File: src/rtl/ifmap_decompressor.sv
// ifmap_decompressor: expands run-length compressed ifmap tokens into 8-byte
// packets and queues them in a small FIFO for the global ifmap buffer.
// Token: [15] run flag, [14] last flag, [7:0] literal byte or run length.
// Packet bus layout: {packet_valid, valid_mask[7:0], data[63:0]} with
// byte i of the packet at data[8*i+7:8*i].
module ifmap_decompressor #(
  parameter int FIFO_DEPTH   = 4,
  parameter int PACKET_BYTES = 8
) (
  input  logic                    clk,
  input  logic                    rst,
  input  logic                    start,
  input  logic [15:0]             comp_data_in,
  input  logic                    comp_valid_in,
  output logic                    comp_ready_out,
  input  logic                    global_buffer_req,
  output logic                    decompressor_ack,
  output logic [PACKET_BYTES*9:0] decompressed_fifo_packet,
  output logic                    frame_done
);

  localparam int PTR_W = $clog2(FIFO_DEPTH);
  localparam int CNT_W = PTR_W + 1;
  localparam logic [CNT_W-1:0] DEPTH_CNT = CNT_W'(FIFO_DEPTH);
  localparam logic [3:0] FULL_CNT = 4'(PACKET_BYTES);

  typedef enum logic [1:0] {
    IDLE   = 2'd0,
    ACTIVE = 2'd1,
    RUN    = 2'd2,
    FLUSH  = 2'd3
  } state_t;

  state_t                         r_state;
  logic [PACKET_BYTES-1:0][7:0]   r_staging;
  logic [3:0]                     r_stage_cnt;
  logic [7:0]                     r_run_rem;
  logic                           r_last_latched;
  logic                           r_frame_done;

  logic [PACKET_BYTES*8-1:0]      r_mem_data [FIFO_DEPTH];
  logic [PACKET_BYTES-1:0]        r_mem_mask [FIFO_DEPTH];
  logic [PTR_W-1:0]               r_wr_ptr;
  logic [PTR_W-1:0]               r_rd_ptr;
  logic [CNT_W-1:0]               r_count;

  logic                           w_not_empty;
  logic                           w_fifo_full;
  logic                           w_pop;
  logic                           w_space;
  logic                           w_stage_full;
  logic                           w_accept;
  logic                           w_push;
  logic                           w_run_done;
  logic [3:0]                     w_room;
  logic [3:0]                     w_run_n;
  logic [3:0]                     w_stage_end;
  logic [PACKET_BYTES-1:0]        w_zero_mask;
  logic [PACKET_BYTES-1:0]        w_push_mask;
  logic [PACKET_BYTES*8-1:0]      w_push_data;
  logic                           w_unused;

  // Token bits [13:8] carry no meaning for this block.
  assign w_unused = ^comp_data_in[13:8];

  assign w_not_empty  = (r_count != {CNT_W{1'b0}});
  assign w_fifo_full  = (r_count == DEPTH_CNT);
  assign w_pop        = global_buffer_req & w_not_empty;
  // A pop in the same cycle frees the slot a full FIFO needs for a push.
  assign w_space      = ~w_fifo_full | w_pop;
  assign w_stage_full = (r_stage_cnt == FULL_CNT);

  // A token seen together with start or rst is never taken.
  assign comp_ready_out   = (r_state == ACTIVE) & (r_stage_cnt < FULL_CNT) & ~start & ~rst;
  assign w_accept         = comp_valid_in & comp_ready_out;
  assign decompressor_ack = w_pop;
  assign frame_done       = r_frame_done;

  // Full packets drain in any state; a partial packet only closes a frame.
  assign w_push = ~start & w_space &
                  (w_stage_full | ((r_state == FLUSH) & (r_stage_cnt != 4'd0)));

  // Zero bytes a run may write this cycle: min(run_rem, free staging bytes).
  assign w_room      = FULL_CNT - r_stage_cnt;
  assign w_run_n     = (r_run_rem < {4'd0, w_room}) ? r_run_rem[3:0] : w_room;
  assign w_stage_end = r_stage_cnt + w_run_n;
  assign w_run_done  = (r_run_rem == {4'd0, w_run_n});

  // Build the packet to push (unfilled bytes zeroed) and the run zero-fill range.
  always_comb begin
    w_push_data = {(PACKET_BYTES*8){1'b0}};
    w_push_mask = {PACKET_BYTES{1'b0}};
    w_zero_mask = {PACKET_BYTES{1'b0}};
    for (int i = 0; i < PACKET_BYTES; i++) begin
      if (4'(i) < r_stage_cnt) begin
        w_push_data[8*i +: 8] = r_staging[i];
        w_push_mask[i]        = 1'b1;
      end else begin
        w_push_data[8*i +: 8] = 8'd0;
        w_push_mask[i]        = 1'b0;
      end
      if ((4'(i) >= r_stage_cnt) && (4'(i) < w_stage_end)) begin
        w_zero_mask[i] = 1'b1;
      end else begin
        w_zero_mask[i] = 1'b0;
      end
    end
  end

  // Present the FIFO head; an empty FIFO shows an all-zero packet.
  always_comb begin
    if (w_not_empty) begin
      decompressed_fifo_packet = {1'b1, r_mem_mask[r_rd_ptr], r_mem_data[r_rd_ptr]};
    end else begin
      decompressed_fifo_packet = {(PACKET_BYTES*9+1){1'b0}};
    end
  end

  // Frame FSM: token intake, run expansion, staging drain and frame close.
  always_ff @(posedge clk) begin
    if (rst) begin
      r_state        <= IDLE;
      r_staging      <= {(PACKET_BYTES*8){1'b0}};
      r_stage_cnt    <= 4'd0;
      r_run_rem      <= 8'd0;
      r_last_latched <= 1'b0;
      r_frame_done   <= 1'b0;
    end else if (start) begin
      r_state        <= ACTIVE;
      r_staging      <= {(PACKET_BYTES*8){1'b0}};
      r_stage_cnt    <= 4'd0;
      r_run_rem      <= 8'd0;
      r_last_latched <= 1'b0;
      r_frame_done   <= 1'b0;
    end else begin
      r_frame_done <= 1'b0;
      if (w_stage_full) begin
        // Drain cycle: no staging write; stalls here while the FIFO is full.
        if (w_space) begin
          r_stage_cnt <= 4'd0;
        end
      end else begin
        case (r_state)
          IDLE: begin
            r_state <= IDLE;
          end
          ACTIVE: begin
            if (w_accept) begin
              if (comp_data_in[14]) begin
                r_last_latched <= 1'b1;
              end
              if (!comp_data_in[15]) begin
                r_staging[r_stage_cnt[2:0]] <= comp_data_in[7:0];
                r_stage_cnt <= r_stage_cnt + 4'd1;
                if (comp_data_in[14]) begin
                  r_state <= FLUSH;
                end
              end else if (comp_data_in[7:0] != 8'd0) begin
                r_run_rem <= comp_data_in[7:0];
                r_state   <= RUN;
              end else if (comp_data_in[14]) begin
                r_state <= FLUSH;
              end
            end
          end
          RUN: begin
            for (int i = 0; i < PACKET_BYTES; i++) begin
              if (w_zero_mask[i]) begin
                r_staging[i] <= 8'd0;
              end
            end
            r_stage_cnt <= w_stage_end;
            r_run_rem   <= r_run_rem - {4'd0, w_run_n};
            if (w_run_done) begin
              r_state <= r_last_latched ? FLUSH : ACTIVE;
            end
          end
          FLUSH: begin
            if (r_stage_cnt == 4'd0) begin
              r_state      <= IDLE;
              r_frame_done <= 1'b1;
            end else if (w_space) begin
              r_stage_cnt  <= 4'd0;
              r_state      <= IDLE;
              r_frame_done <= 1'b1;
            end
          end
          default: begin
            r_state <= IDLE;
          end
        endcase
      end
    end
  end

  // Packet FIFO pointers and occupancy; start empties it like reset.
  always_ff @(posedge clk) begin
    if (rst || start) begin
      r_wr_ptr <= {PTR_W{1'b0}};
      r_rd_ptr <= {PTR_W{1'b0}};
      r_count  <= {CNT_W{1'b0}};
    end else begin
      if (w_push) begin
        r_mem_data[r_wr_ptr] <= w_push_data;
        r_mem_mask[r_wr_ptr] <= w_push_mask;
        r_wr_ptr             <= r_wr_ptr + PTR_W'(1);
      end
      if (w_pop) begin
        r_rd_ptr <= r_rd_ptr + PTR_W'(1);
      end
      case ({w_push, w_pop})
        2'b10:   r_count <= r_count + CNT_W'(1);
        2'b01:   r_count <= r_count - CNT_W'(1);
        default: r_count <= r_count;
      endcase
    end
  end

endmodule

File: config.mk
export PLATFORM = ihp-sg13g2
export DESIGN_NAME = ifmap_decompressor
export DESIGN_NICKNAME = d
export VERILOG_FILES = /design/src/rtl/ifmap_decompressor.sv
export SDC_FILE = /design/constraint.sdc
export NUM_CORES = 1
export LEC_CHECK = 0
export CAP_MARGIN = 15
export CORE_ASPECT_RATIO = 0.6
export CORE_MARGIN = 25
export CORE_UTILIZATION = 62
export CTS_CLUSTER_DIAMETER = 60
export DETAILED_ROUTE_END_ITERATION = 7
export DONT_BUFFER_PORTS = 1
export MAX_ROUTING_LAYER = Metal4
export PLACE_DENSITY = 0.82
export SYNTH_ARGS = -nofsm -noshare
export SYNTH_HDL_FRONTEND = slang
export SYNTH_SLANG_ARGS = --single-unit
File: constraint.sdc
create_clock -name clk -period 2.3 [get_ports clk]
set_clock_uncertainty 0.2 [all_clocks]
set_input_delay 0.23 -clock clk [delete_from_list [all_inputs] [get_ports clk]]
set_output_delay 0.23 -clock clk [all_outputs]
set_load 0.03 [all_outputs]
# ---- Word-level counts from Yosys, hierarchy flattened
# Memory sizes are Yosys's and may differ from the RTL's. A register that Yosys moved wholly into a read port is not among the register bits.
# Index checks and enable logic that the tools add are counted.
dict set report op_classes {
  reduce_logical 33
  addsub 8
  bitwise 15
  n_eq_ne 29
  n_lt_le_gt_ge 28
  n_mux 71
}
# operator n
set op_table {}
lappend op_table {{8-bit two-way mux} 20}
lappend op_table {{64-bit two-way mux} 2}
lappend op_table {{64-bit case mux with 2 select lines} 1}
lappend op_table {{73-bit two-way mux} 1}
lappend op_table {{64-bit bitwise mux} 1}
lappend op_table {{5-bit AND reduction} 9}
lappend op_table {{3-bit by 4-bit less-than comparator with 1-bit output, first input constant} 8}
lappend op_table {{2-bit inequality test, second input constant} 13}
lappend op_table {{8-bit demux with 3-bit select} 1}
lappend op_table {{2-bit two-way mux} 12}
lappend op_table {{4-bit two-way mux} 6}
lappend op_table {{1-bit two-way mux} 23}
lappend op_table {{3-bit by 4-bit >= comparator with 1-bit output, first input constant} 4}
lappend op_table {{1-bit by 4-bit less-than comparator with 1-bit output, first input constant} 4}
lappend op_table {{2-bit by 4-bit less-than comparator with 1-bit output, first input constant} 4}
lappend op_table {{8-bit case mux with 2 select lines} 1}
lappend op_table {{4-bit AND reduction} 4}
lappend op_table {{3-bit inequality test, second input constant} 5}
lappend op_table {{4-bit case mux with 3 select lines} 1}
lappend op_table {{1-bit logical AND} 9}
lappend op_table {{1-bit bitwise AND} 8}
lappend op_table {{8-bit by 4-bit equality test with 1-bit output} 1}
lappend op_table {{1-bit by 4-bit >= comparator with 1-bit output, first input constant} 2}
lappend op_table {{2-bit by 4-bit >= comparator with 1-bit output, first input constant} 2}
lappend op_table {{31 further kinds} 42}
dict set report word_totals {
  elab_cells 203
  ramBits 288
  register_bits 87
  n_memories 2
}
# memory words width rd rd_ports_with_merged_regs wr line
set memory_table {}
lappend memory_table {r_mem_data 4 64 1 1 1 41} ;# logic [PACKET_BYTES*8-1:0] r_mem_data [FIFO_DEPTH];
lappend memory_table {r_mem_mask 4 8 1 1 1 42} ;# logic [PACKET_BYTES-1:0] r_mem_mask [FIFO_DEPTH];

# ---- Logic depth before layout (Yosys ltp)
# Gate-level depths: netlist of run 1.
dict set report logic_depth {
  depth_word 9
  depth_mapped 14
  depth_no_buf 8
}

# ---- Least setup slack after synthesis of run 1
# OpenSTA, ideal clock, no wires.
dict set report synth_path {
  path_type {reg2reg}
  from {register r_stage_cnt[1]}
  to {register r_staging[0] (netlist name)}
  synth_period_minus_slack_ns 1.889
  n_path_buf 6
  path_stages_with_launch 15
  slack_ns 0.411
  arrival_ns 1.562
  setup_time_ns 0.127
  cell_sequence {dfrbpq_1 > buf_8 > or2_1 > buf_4 > nand3_1 > nand4_1 > buf_2 > or4_1 > a22oi_1 > buf_8 > xnor2_1 > buf_8 > a21oi_2 > buf_8 > o21ai_1}
}
dict set report synth_via {
  elab_chain_cells 9
}
# item line
set synth_lines {}
lappend synth_lines {{start, declared} 36} ;# logic [3:0] r_stage_cnt;
lappend synth_lines {{start signal, assigned} 154} ;# r_stage_cnt <= r_stage_cnt + 4'd1;
lappend synth_lines {{start signal, assigned} 172} ;# r_stage_cnt <= w_stage_end;
lappend synth_lines {{4-bit subtractor} 84} ;# assign w_room = FULL_CNT - r_stage_cnt;
lappend synth_lines {{8-bit by 4-bit less-than comparator with 1-bit output} 85} ;# assign w_run_n = (r_run_rem < {4'd0, w_room}) ? r_run_rem[3:0] : w_room;
lappend synth_lines {{4-bit two-way mux} 85}
lappend synth_lines {{4-bit adder} 86} ;# assign w_stage_end = r_stage_cnt + w_run_n;
lappend synth_lines {{1-bit by 4-bit less-than comparator with 1-bit output} 102} ;# if ((4'(i) >= r_stage_cnt) && (4'(i) < w_stage_end)) begin
lappend synth_lines {{1-bit logical AND} 102}
lappend synth_lines {{1-bit two-way mux} 102}
lappend synth_lines {{2-bit inequality test (no line)} n/a}
lappend synth_lines {{5-bit AND reduction (no line)} n/a}
lappend synth_lines {{end signal, assigned} 123} ;# r_staging <= {(PACKET_BYTES*8){1'b0}};
lappend synth_lines {{end signal, assigned} 130} ;# r_staging <= {(PACKET_BYTES*8){1'b0}};
lappend synth_lines {{end signal, assigned by index} 153} ;# r_staging[r_stage_cnt[2:0]] <= comp_data_in[7:0];
lappend synth_lines {{end, declared} 35} ;# logic [PACKET_BYTES-1:0][7:0] r_staging;
# Several ways; a longest one is shown, not always the timed one. The select of a mux whose other input is x is not followed.
# A chain may end at the register's enable or synchronous reset.

# ---- Final worst setup path of run 1
dict set report layout_path {
  from {register r_stage_cnt[0]}
  to {register r_state[0]}
}
dict set report layout_via {
  elab_chain_cells 7
}
# item line
set layout_lines {}
lappend layout_lines {{branches (longest 7 deep; another with 8-bit by 4-bit less-than comparator with 1-bit output)} n/a}
lappend layout_lines {{end signal, assigned} 175} ;# r_state <= r_last_latched ? FLUSH : ACTIVE;
lappend layout_lines {{end, declared} 34} ;# state_t r_state;
# Parallel ways; which one is timed is not known. The select of a mux whose other input is x is not followed.

==> metrics, run 1 <==
root buf cell=buf_16; fin crit share=0.973; Reg2Reg Depth=11; XOR/XNOR Fraction of Synth Area=0.00563; # Max-Cap Violations=0; Hold Crit Start=comp_data_in[3]; Pleak=1.11 uW; register area=0.0185 mm2; max-fanout violation count=0; Worst-Skew Late Latency=0.28 ns; worst reg-to-reg setup slack=0.06 ns; CP Cell Sequence=buf_1, nor2_1, nand2_1, a22oi_1, nor3_2, buf_2, o21ai_1, nor2b_1, a21oi_1, a21oi_1, dlygate4sd3_1; Compound-Gate Fraction of Synth Area=0.132; r2r endpoint=r_state[0]$_SDFFE_PP0P_; status=completed; family with the most delay on the worst path=buffers and inverters; CTS H-tree lvls=3; HP Class=primary input to register; global-route wire length before repair=around 110 mm; Synth Area per Inst=18.0 um2; Reg clk slew, reported paths=~0.030 ns; drc violations=0; simple-gate area share of the yosys netlist=0.169; Setup TNS=0 ns; CTS buffer count=58; final hold violations=0; PD cells=401 mW/mm2; wirelength, routed=about 70 mm; unrepaired setup endpoints after global routing=no; Final min period=2.24 ns; largest family of logic cells by synthesized area=simple AND/OR/NAND/NOR gates; Synth Cell Area=0.0335 mm2; antenna fix cells=0; GRT Util Overall=0.154; WP depth=11; CTS tree=built; Initial Util=0.630; Die Width=350 um; fmax=447 MHz; Crit path arrival time=2.20 ns; Via density=~6.3; DRT Pass-1 Iters=5; post-DP HPWL=51.5 mm; routed via count=~15,000; ratio of cells with drive above 1 in the final layout=0.0534; Startpoint Class=register; Slew Limit Fails=0; Ports=97; Worst Setup End Kind=register; final setup violation count=0; initial antenna violation count=0; GRT overflow=0; crit path from=r_stage_cnt[0]$_SDFFE_PP0P_; hold endpoint=r_staging[11]$_SDFFE_PP0P_; antenna-violating nets left=0; vias in the first global route=15,000; RR Startpoint=r_stage_cnt[0]$_SDFFE_PP0P_; TAP cells=0; CP Class=register to register; Slew @ Worst Pin=0.452 ns; commonest cells after routing, fill and taps aside=420 x nand2_1, 377 x dfrbpq_1, 377 x tiehi; final core utilization=0.750; worst slack at placement=0.0788 ns; critical path required time=2.26 ns; die height=230 um; largest net degree at the start of global routing=9; flops & latches, synth=377; fillcell total=2,102; hold depth=3; Final GP Congestion=between 0.6 and 0.7; area delta synth->final=19.0%; Max FO, Critical Path=6; Die ar.=0.0806 mm2; Ys Warns=1; Syn Inst Count=1,863; clock sinks=377; port bufs=0; Site Rows=47; CP bufs+invs=3; CP max stage delay=0.38 ns; drt first-iter violations=919; WL/cell=28.7 um; Clock Path Buffers=3; final net count=2,407; synth unique cells=36; Seq/Total Area, Yosys=0.551; multiplexer share of the synthesized area=0.0829; slowest cell on the critical path=dlygate4sd3_1; final worst-path setup slack=0.0613 ns; commonest non-fill, non-tap cell in the layout=nand2_1; Slew HR=0.820; Top cell by count, worst path=a21oi_1; Multi-input gate area=between 0.01 and 0.015 mm2; core area=0.0532 mm2; maximum VDD drop=between 0.006 and 0.007 V
[tightest hold or removal path: stages]
cell and delay [ns]:
and2_1 0.15, nand2_1 0.06, o21ai_1 0.04
[metal layers]
metal / track usage / share of wire / routed length [um]
Metal2: 0.280 / 0.51 / 34800
Metal4: 0.00419 / 0.060 / 4160
Metal5: - / 0 / 0
Metal3: 0.173 / 0.43 / 29800
[synth_stat cells (all sizes together)]
| cell type | instances | area, um2 |
|---|---|---|
| nor4 | 14 | 152 |
| or3 | 5 | 63.5 |
| a21oi | 63 | 577 |
| a221oi | 13 | 189 |
| nand4 | 5 | 54.4 |
| tiehi | 1 | 7.26 |
| nand3b | 4 | 50.8 |
| or2 | 10 | 90.7 |
| mux4 | 72 | 2740 |
| xnor2 | 8 | 116 |
| or4 | 4 | 58.1 |
| inv | 30 | 167 |
| nand2b | 14 | 127 |
| nor2 | 69 | 501 |
| a22oi | 19 | 206 |
| nand2 | 424 | 3080 |
| buf | 191 | 1820 |
| a21o | 11 | 140 |
| xor2 | 5 | 72.6 |
| dfrbpq | 377 | 18500 |
| nand3 | 10 | 90.7 |
| mux2 | 2 | 36.3 |
| and2 | 23 | 209 |
| o21ai | 367 | 3330 |
| and3 | 9 | 114 |
| nor3 | 24 | 232 |
| and4 | 5 | 72.6 |
| nor2b | 84 | 766 |
[metrics by stage]
stage	hold WS (ns)	cells	power (uW)	cell area, um2
after floorplan	0.0622	2239	9600	36300
after global placement	0.0705	2301	9680	36500
after detailed placement	0.0755	2301	9700	36500
after CTS	0.000505	2385	15900	39800
after global routing	0.0119	2395	16300	39900
final	0.0393	2395	16000	39900
[state kept, by name (all words and copies together), names as in the netlist, named ones only]
name	count
r_count	3
frame_done	1
r_rd_ptr	2
r_run_rem	8
r_state	2
r_mem_mask	32
r_wr_ptr	2
r_stage_cnt	4
r_last_latched	1
r_staging	64
r_mem_data	256
[power by group]
| part | switching (uW) | internal [uW] | total, uW |
|---|---|---|---|
| clock | 2030 | 4260 | 6290 |
| combinational | 314 | 261 | 575 |
| sequential | 54.7 | 9060 | 9120 |
| total | 2400 | 13600 | 16000 |
[final cells by class]
| cell class | count | share of cell area |
|---|---|---|
| timing repair buffer | 278 | 0.0591 |
| inverter | 30 | 0.00418 |
| multi-input combinational | 1264 | 0.328 |
| clock inverter | 1 | 0.000182 |
| clock buffer | 68 | 0.0768 |
| sequential | 377 | 0.463 |
| tie | 377 | 0.0686 |
[worst max-delay path by stage]
stage | to | slack (ns)
2_1_floorplan | r_staging[0]$_SDFFE_PP0P_ | 0.41
3_3_place_gp | r_staging[45]$_SDFFE_PP0P_ | 0.14
3_5_place_dp | r_staging[47]$_SDFFE_PP0P_ | 0.08
4_1_cts | r_staging[50]$_SDFFE_PP0P_ | 0.03
5_1_grt | r_mem_data[2][5]$_DFFE_PP_ | 0.006
6_report | r_state[0]$_SDFFE_PP0P_ | 0.06
[kinds of logic (layout without fill, tap and decap cells)]
logic type | count (synthesis) | after routing
and+or+nand+nor | 704 | 704
AOI/OAI and AO/OA | 473 | 473
DFF | 377 | 377
buffers and inverters | 221 | 377
muxes | 74 | 74
xor gates and xnor gates | 13 | 13
other | 1 | 377
[repair_timing]
action                                  4_1_cts  5_1_grt
resized for setup                             0       13
setup buffers                                 0       10
endpoints found under the hold margin        18        0
hold buffers                                 15        0
endpoints found under the setup margin        0       99
Note: power is estimated with default switching activity, not from simulation.
==> inputs of run 2 (changes only) <==
Settings changed: CORE_UTILIZATION 62 to 56, PLACE_DENSITY 0.82 to 0.78.
Clock period 2.3 ns to 1.8 ns, I/O delays scaled along.
==> metrics, run 2 (synthesis results as in run 1) <==
Psw=3250 uW (was 2400 uW); Die Width=366 um (was 350 um); largest net degree at the start of global routing=9 (unchanged); ratio of cells with drive above 1 in the final layout=0.185 (was 0.0534); TAP cells=0 (unchanged); clock power share=0.366 (was 0.394); total power=19,900 uW (was 16,000 uW); worst reg-to-reg setup slack=-0.42 ns (was 0.06 ns); PD cells=419 mW/mm2 (was 401 mW/mm2); crit path to=r_staging[25]$_SDFFE_PP0P_ (was r_state[0]$_SDFFE_PP0P_); commonest non-fill, non-tap cell in the layout=tiehi (was nand2_1); slowest cell on the critical path=dfrbpq_2 (was dlygate4sd3_1); CTS buffer count=57 (was 58); root buf cell=buf_16 (unchanged); initial antenna violation count=0 (unchanged); CTS tree=built (unchanged); GRT Util Overall=0.148 (was 0.154); Final min period=2.22 ns (was 2.24 ns); drc violations=0 (unchanged); fmax=450 MHz (was 447 MHz); Slew Limit Fails=0 (unchanged); r2r endpoint=r_staging[25]$_SDFFE_PP0P_ (was r_state[0]$_SDFFE_PP0P_); maximum VDD drop=0.0117 V (was 0.00645 V); Crit path arrival time=2.14 ns (was 2.20 ns); Clock Path Buffers=3 (unchanged); Seq pwr share=0.586 (was 0.570); internal power=16,700 uW (was 13,600 uW); DRT Pass-1 Iters=6 (was 5); unrepaired setup endpoints after global routing=yes (was no); final hold violations=0 (unchanged); Reg2Reg Depth=11 (unchanged); max-fanout violation count=0 (unchanged); CP max stage delay=0.23 ns (was 0.38 ns); CP Cell Sequence=buf_1, xnor2_1, or3_1, a22oi_1, or4_1, a22oi_1, buf_2, xnor2_1, buf_2, a221oi_1, nor3_1 (was buf_1, nor2_1, nand2_1, a22oi_1, nor3_2, buf_2, o21ai_1, nor2b_1, a21oi_1, a21oi_1, dlygate4sd3_1); Top reg by flops=r_mem_data (unchanged); Max FO, Critical Path=8 (was 6); Slew HR=0.864 (was 0.820); hold depth=4 (was 3); final core utilization=0.814 (was 0.750); CTS H-tree lvls=3 (unchanged); Worst-Skew Late Latency=0.28 ns (about the same); core area=0.0584 mm2 (was 0.0532 mm2); RR Startpoint=r_stage_cnt[2]$_SDFFE_PP0P_ (was r_stage_cnt[0]$_SDFFE_PP0P_); fin crit share=1.23 (was 0.973); antenna-violating nets left=0 (unchanged); worst slack at placement=-0.335 ns (was 0.0788 ns); crit path from=r_stage_cnt[2]$_SDFFE_PP0P_ (was r_stage_cnt[0]$_SDFFE_PP0P_); CP Class=register to register (unchanged); Startpoint Class=register (unchanged); Initial Util=0.574 (was 0.630); final worst-path setup slack=-0.421 ns (was 0.0613 ns); Pleak=1.22 uW (was 1.11 uW); Reg clk slew, reported paths=0.03 ns (about the same); clock sinks=377 (unchanged); Final GP Congestion=0.644 (was 0.684); switching share of total power=0.163 (was 0.150); port bufs=0 (unchanged); WL/cell=38.5 um (was 28.7 um); Layout Cells excl Fill=2,594 (was 2,395); commonest cells after routing, fill and taps aside=377 x tiehi, 372 x dfrbpq_1, 367 x o21ai_1 (was 420 x nand2_1, 377 x dfrbpq_1, 377 x tiehi); final net count=2,615 (was 2,407); Slew @ Worst Pin=0.340 ns (was 0.452 ns); Inst Count DP=2,461 (was 2,301); Setup TNS=-59.84 ns (was 0 ns); routed via count=18,400 (was 15,000); wirelength, routed=99.9 mm (was 68.8 mm); part of the power in combinational logic=0.048 (was 0.036); vias in the first global route=15,900 (was 15,000); GRT overflow=0 (unchanged); die height=240 um (was 230 um); global-route wire length before repair=113 mm (was 107 mm); Die ar.=0.0877 mm2 (was 0.0806 mm2); post-DP HPWL=54.4 mm (was 51.5 mm); max FFs per register=256 (unchanged); Worst Setup End Kind=register (unchanged); antenna fix cells=0 (unchanged); critical path required time=1.72 ns (was 2.26 ns); Ports=97 (unchanged); Via density=7.07 (was 6.27); Site Rows=49 (was 47); # Max-Cap Violations=0 (unchanged); status=finished with violations (was completed); drt first-iter violations=2,143 (was 919); area delta synth->final=41.9% (was 19.0%); failing checks=negative setup slack; Top Registers=r_mem_data x256, r_staging x64, r_mem_mask x32 (unchanged); final setup violation count=364 (was 0); HP Class=primary input to register (unchanged)
==> run 2: cell count changes in the layout (fill, tap and decap cells not counted), sizes merged <==
cell / change
buf: +200
dlygate4sd3: -1
==> run 2: worst max-delay path, delay by kind of cell (launching register included) <==
family	cells	cell delay (ns)
AOI/OAI and AO/OA	3	0.37
and+or+nand+nor	3	0.54
xor gates and xnor gates	2	0.30
buffers and inverters	3	0.43
DFF	1	0.23
==> run 2: through the flow <==
| step | hold slack (ns) | area, um2 |
|---|---|---|
| floorplan | 0.0622 | 36300 |
| global placement | 0.0488 | 39900 |
| detailed placement | 0.0524 | 39900 |
| CTS | 0.00580 | 43100 |
| global route | 0.0260 | 47600 |
| finish | 0.0564 | 47600 |
==> run 2: power by group through the flow <==
stage / logic [uW] / registers (uW) / clock network [uW]
after floorplan: 561 / 11700 / 0
after global placement: 703 / 11700 / 0
after detailed placement: 721 / 11700 / 0
after CTS: 788 / 11700 / 7130
after global routing: 1010 / 11700 / 7510
final: 961 / 11700 / 7280
==> run 2: timing repair <==
| item | in CTS | in global routing |
|---|---|---|
| endpoints found under the hold margin | 30 | 0 |
| setup buffers | 25 | 39 |
| pin swaps | 40 | 142 |
| resized for setup | 39 | 357 |
| hold buffers | 14 | 0 |
| setup endpoints to repair | 419 | 415 |
==> run 2: worst min-delay path by stage <==
stage | start | to | slack, ns
4_1_cts | comp_data_in[7] | r_staging[39]$_SDFFE_PP0P_ | 0.006
6_report | comp_data_in[7] | r_staging[15]$_SDFFE_PP0P_ | 0.06
5_1_grt | comp_data_in[7] | r_staging[15]$_SDFFE_PP0P_ | 0.03
3_3_place_gp | rst | r_state[0]$_SDFFE_PP0P_ | 0.05
3_5_place_dp | rst | r_state[0]$_SDFFE_PP0P_ | 0.05
2_1_floorplan | r_mem_data[1][0]$_DFFE_PP_ | r_mem_data[1][0]$_DFFE_PP_ | 0.06
==> run 2: layout make-up <==
type                    count  area, um2
multi-input cells        1264      13600
clock buffers              58       2610
fillers                  1632      10800
repair buffers            487      10000
clock inverters             1       10.9
inverters                  30        167
flip-flops and latches    377      18500
tie cells                 377       2740
==> run 2: layer usage <==
metal	vias to the layer above	wire (um)	GRT usage
Metal1	7835	-	-
Metal5	-	0	-
Metal4	0	12900	0.00254
Metal3	1761	39900	0.176
Metal2	8754	47100	0.258
==> inputs of run 3 (changes only) <==
Settings changed: GPL_TIMING_DRIVEN set to 0, SETUP_SLACK_MARGIN set to 0.2.
==> metrics, run 3 (synthesis results as in run 1) <==
TAP cells=0 (unchanged); fmax=401 MHz (was 450 MHz); Final GP Congestion=0.623 (was 0.644); final worst-path setup slack=-0.692 ns (was -0.421 ns); CTS H-tree lvls=3 (unchanged); RR Startpoint=r_stage_cnt[1]$_SDFFE_PP0P_ (was r_stage_cnt[2]$_SDFFE_PP0P_); Top Registers=r_mem_data x256, r_staging x64, r_mem_mask x32 (unchanged); core area=0.0584 mm2 (unchanged); hold_ws=0.0332 ns (was 0.0564 ns); Cell Area, Placed=0.0383 mm2 (was 0.0399 mm2); Site Rows=49 (unchanged); max FFs per register=256 (unchanged); Crit path arrival time=2.45 ns (was 2.14 ns); global-route wire length before repair=151 mm (was 113 mm); WL/cell=46.8 um (was 38.5 um); slowest cell on the critical path=nor4_1 (was dfrbpq_2); CP Cell Sequence=buf_8, buf_16, buf_1, buf_2, nor2_1, nand2_1, a22oi_1, buf_4, or4_1, a22oi_1, buf_8, buf_8, nor4_1, or3_1, buf_8, a21o_1 (was buf_1, xnor2_1, or3_1, a22oi_1, or4_1, a22oi_1, buf_2, xnor2_1, buf_2, a221oi_1, nor3_1); hold depth=4 (unchanged); CP max stage delay=0.23 ns (about the same); port bufs=0 (unchanged); Startpoint Class=register (unchanged); Top reg by flops=r_mem_data (unchanged); r2r endpoint=r_staging[21]$_SDFFE_PP0P_ (was r_staging[25]$_SDFFE_PP0P_); final net count=2,671 (was 2,615); CTS tree=built (unchanged); Via density=7.46 (was 7.07); failing checks=negative setup slack (unchanged); Pleak=1.10 uW (was 1.22 uW); status=finished with violations (unchanged); ratio of cells with drive above 1 in the final layout=0.249 (was 0.185); DRT Pass-1 Iters=5 (was 6); GRT Util Overall=0.210 (was 0.148); Reg2Reg Depth=16 (was 11); root buf cell=buf_16 (unchanged); routed via count=19,800 (was 18,400); final setup violation count=371 (was 364); antenna-violating nets left=0 (unchanged); Max FO, Critical Path=8 (unchanged); Final min period=2.49 ns (was 2.22 ns); HP Class=primary input to register (unchanged); fillcell total=1,273 (was 1,632); GRT overflow=0 (unchanged); Die Width=366 um (unchanged); Top cell by count, worst path=buf_8; # Max-Cap Violations=0 (unchanged); Clock Path Buffers=3 (unchanged); commonest non-fill, non-tap cell in the layout=tiehi (unchanged); CTS buffer count=58 (was 57); area delta synth->final=53.8% (was 41.9%); Hold Crit Start=global_buffer_req (was comp_data_in[7]); critical path required time=1.76 ns (was 1.72 ns); Initial Util=0.574 (unchanged); Multi-input gate area=0.0139 mm2 (was 0.0136 mm2); Slew Limit Fails=0 (unchanged); Die ar.=0.0877 mm2 (unchanged); wirelength, routed=124 mm (was 99.9 mm); max-fanout violation count=0 (unchanged); Worst-Skew Late Latency=0.29 ns (was 0.28 ns); Slew HR=0.816 (was 0.864); antenna fix cells=0 (unchanged); Slew @ Worst Pin=0.462 ns (was 0.340 ns); worst reg-to-reg setup slack=-0.69 ns (was -0.42 ns); drc violations=0 (unchanged); Worst Setup End Kind=register (unchanged); vias in the first global route=17,600 (was 15,900); final instance area=0.0516 mm2 (was 0.0476 mm2); drt first-iter violations=2,813 (was 2,143); initial antenna violation count=0 (unchanged); commonest cells after routing, fill and taps aside=377 x tiehi, 374 x dfrbpq_1, 367 x o21ai_1 (was 377 x tiehi, 372 x dfrbpq_1, 367 x o21ai_1); Reg clk slew, reported paths=0.03 ns (about the same); clock sinks=377 (unchanged); Ports=97 (unchanged); register area=0.0185 mm2 (about the same); die height=240 um (unchanged); worst slack at placement=-1.27 ns (was -0.335 ns); largest net degree at the start of global routing=9 (unchanged); unrepaired setup endpoints after global routing=yes (unchanged); final hold violations=0 (unchanged); post-DP HPWL=65.0 mm (was 54.4 mm); PD cells=411 mW/mm2 (was 419 mW/mm2); CP Class=register to register (unchanged); fin crit share=1.38 (was 1.23); maximum VDD drop=0.0158 V (was 0.0117 V)
-- run 3: worst max path at each step --
stage	from	endpoint	slack, ns	cells after the start
3_3_place_gp	rst	r_staging[33]$_SDFFE_PP0P_	-0.32	10
2_1_floorplan	r_stage_cnt[1]$_SDFFE_PP0P_	r_staging[0]$_SDFFE_PP0P_	-0.06	14
3_5_place_dp	r_stage_cnt[1]$_SDFFE_PP0P_	r_mem_data[3][8]$_DFFE_PP_	-1.27	15
4_1_cts	r_stage_cnt[1]$_SDFFE_PP0P_	r_staging[33]$_SDFFE_PP0P_	-0.41	17
5_1_grt	r_stage_cnt[1]$_SDFFE_PP0P_	r_staging[21]$_SDFFE_PP0P_	-0.74	16
6_report	r_stage_cnt[1]$_SDFFE_PP0P_	r_staging[21]$_SDFFE_PP0P_	-0.69	16
-- run 3: area by class of cell --
| type | count | area share |
|---|---|---|
| sequential | 377 | 0.358 |
| multi-input combinational | 1264 | 0.269 |
| timing repair buffer | 351 | 0.170 |
| buffer | 191 | 0.0877 |
| clock buffer | 68 | 0.0594 |
| tie | 377 | 0.0530 |
| inverter | 30 | 0.00331 |
| clock inverter | 1 | 0.000106 |
-- run 3: what timing repair did --
| item | 4_1_cts | 5_1_grt |
|---|---|---|
| setup buffers | 137 | 70 |
| pin swaps | 84 | 45 |
| resized for setup | 735 | 236 |
| hold buffers | 14 | 0 |
| hold endpoints to repair | 18 | 0 |
| endpoints found under the setup margin | 446 | 450 |
-- run 3: routing by layer --
layer   GRT usage  wire length (um)  vias up
Metal5          -                 0        -
Metal4     0.0126             16700        0
Metal3      0.246             53800     2133
Metal2      0.362             54000     9756
Metal1          -                 -     7949
-- run 3: power by group --
part           internal (uW)  switching, uW  total [uW]
registers              11600           86.9       11700
logic                    557            590        1150
clock network           5450           2970        8420
total                  17600           3640       21200
-- run 3: metrics by stage --
step                      std cells  setup TNS, ns   util  total power (uW)
after floorplan                2239         -0.535      -             12300
after global placement         2239         -74.38  0.639             12400
after detailed placement       2369        -358.64  0.656             12500
after CTS                      2589         -90.44  0.831             20700
after global routing           2659        -191.67  0.883             21400
final                          2659        -163.42  0.883             21200
-- run 3: worst max-delay path, delay by kind of cell, from the launching register on --
| family | cells | cell delay [ns] |
|---|---|---|
| simple gates | 5 | 0.86 |
| buf+inv | 8 | 0.77 |
| compound gates | 3 | 0.34 |
| flops | 1 | 0.19 |
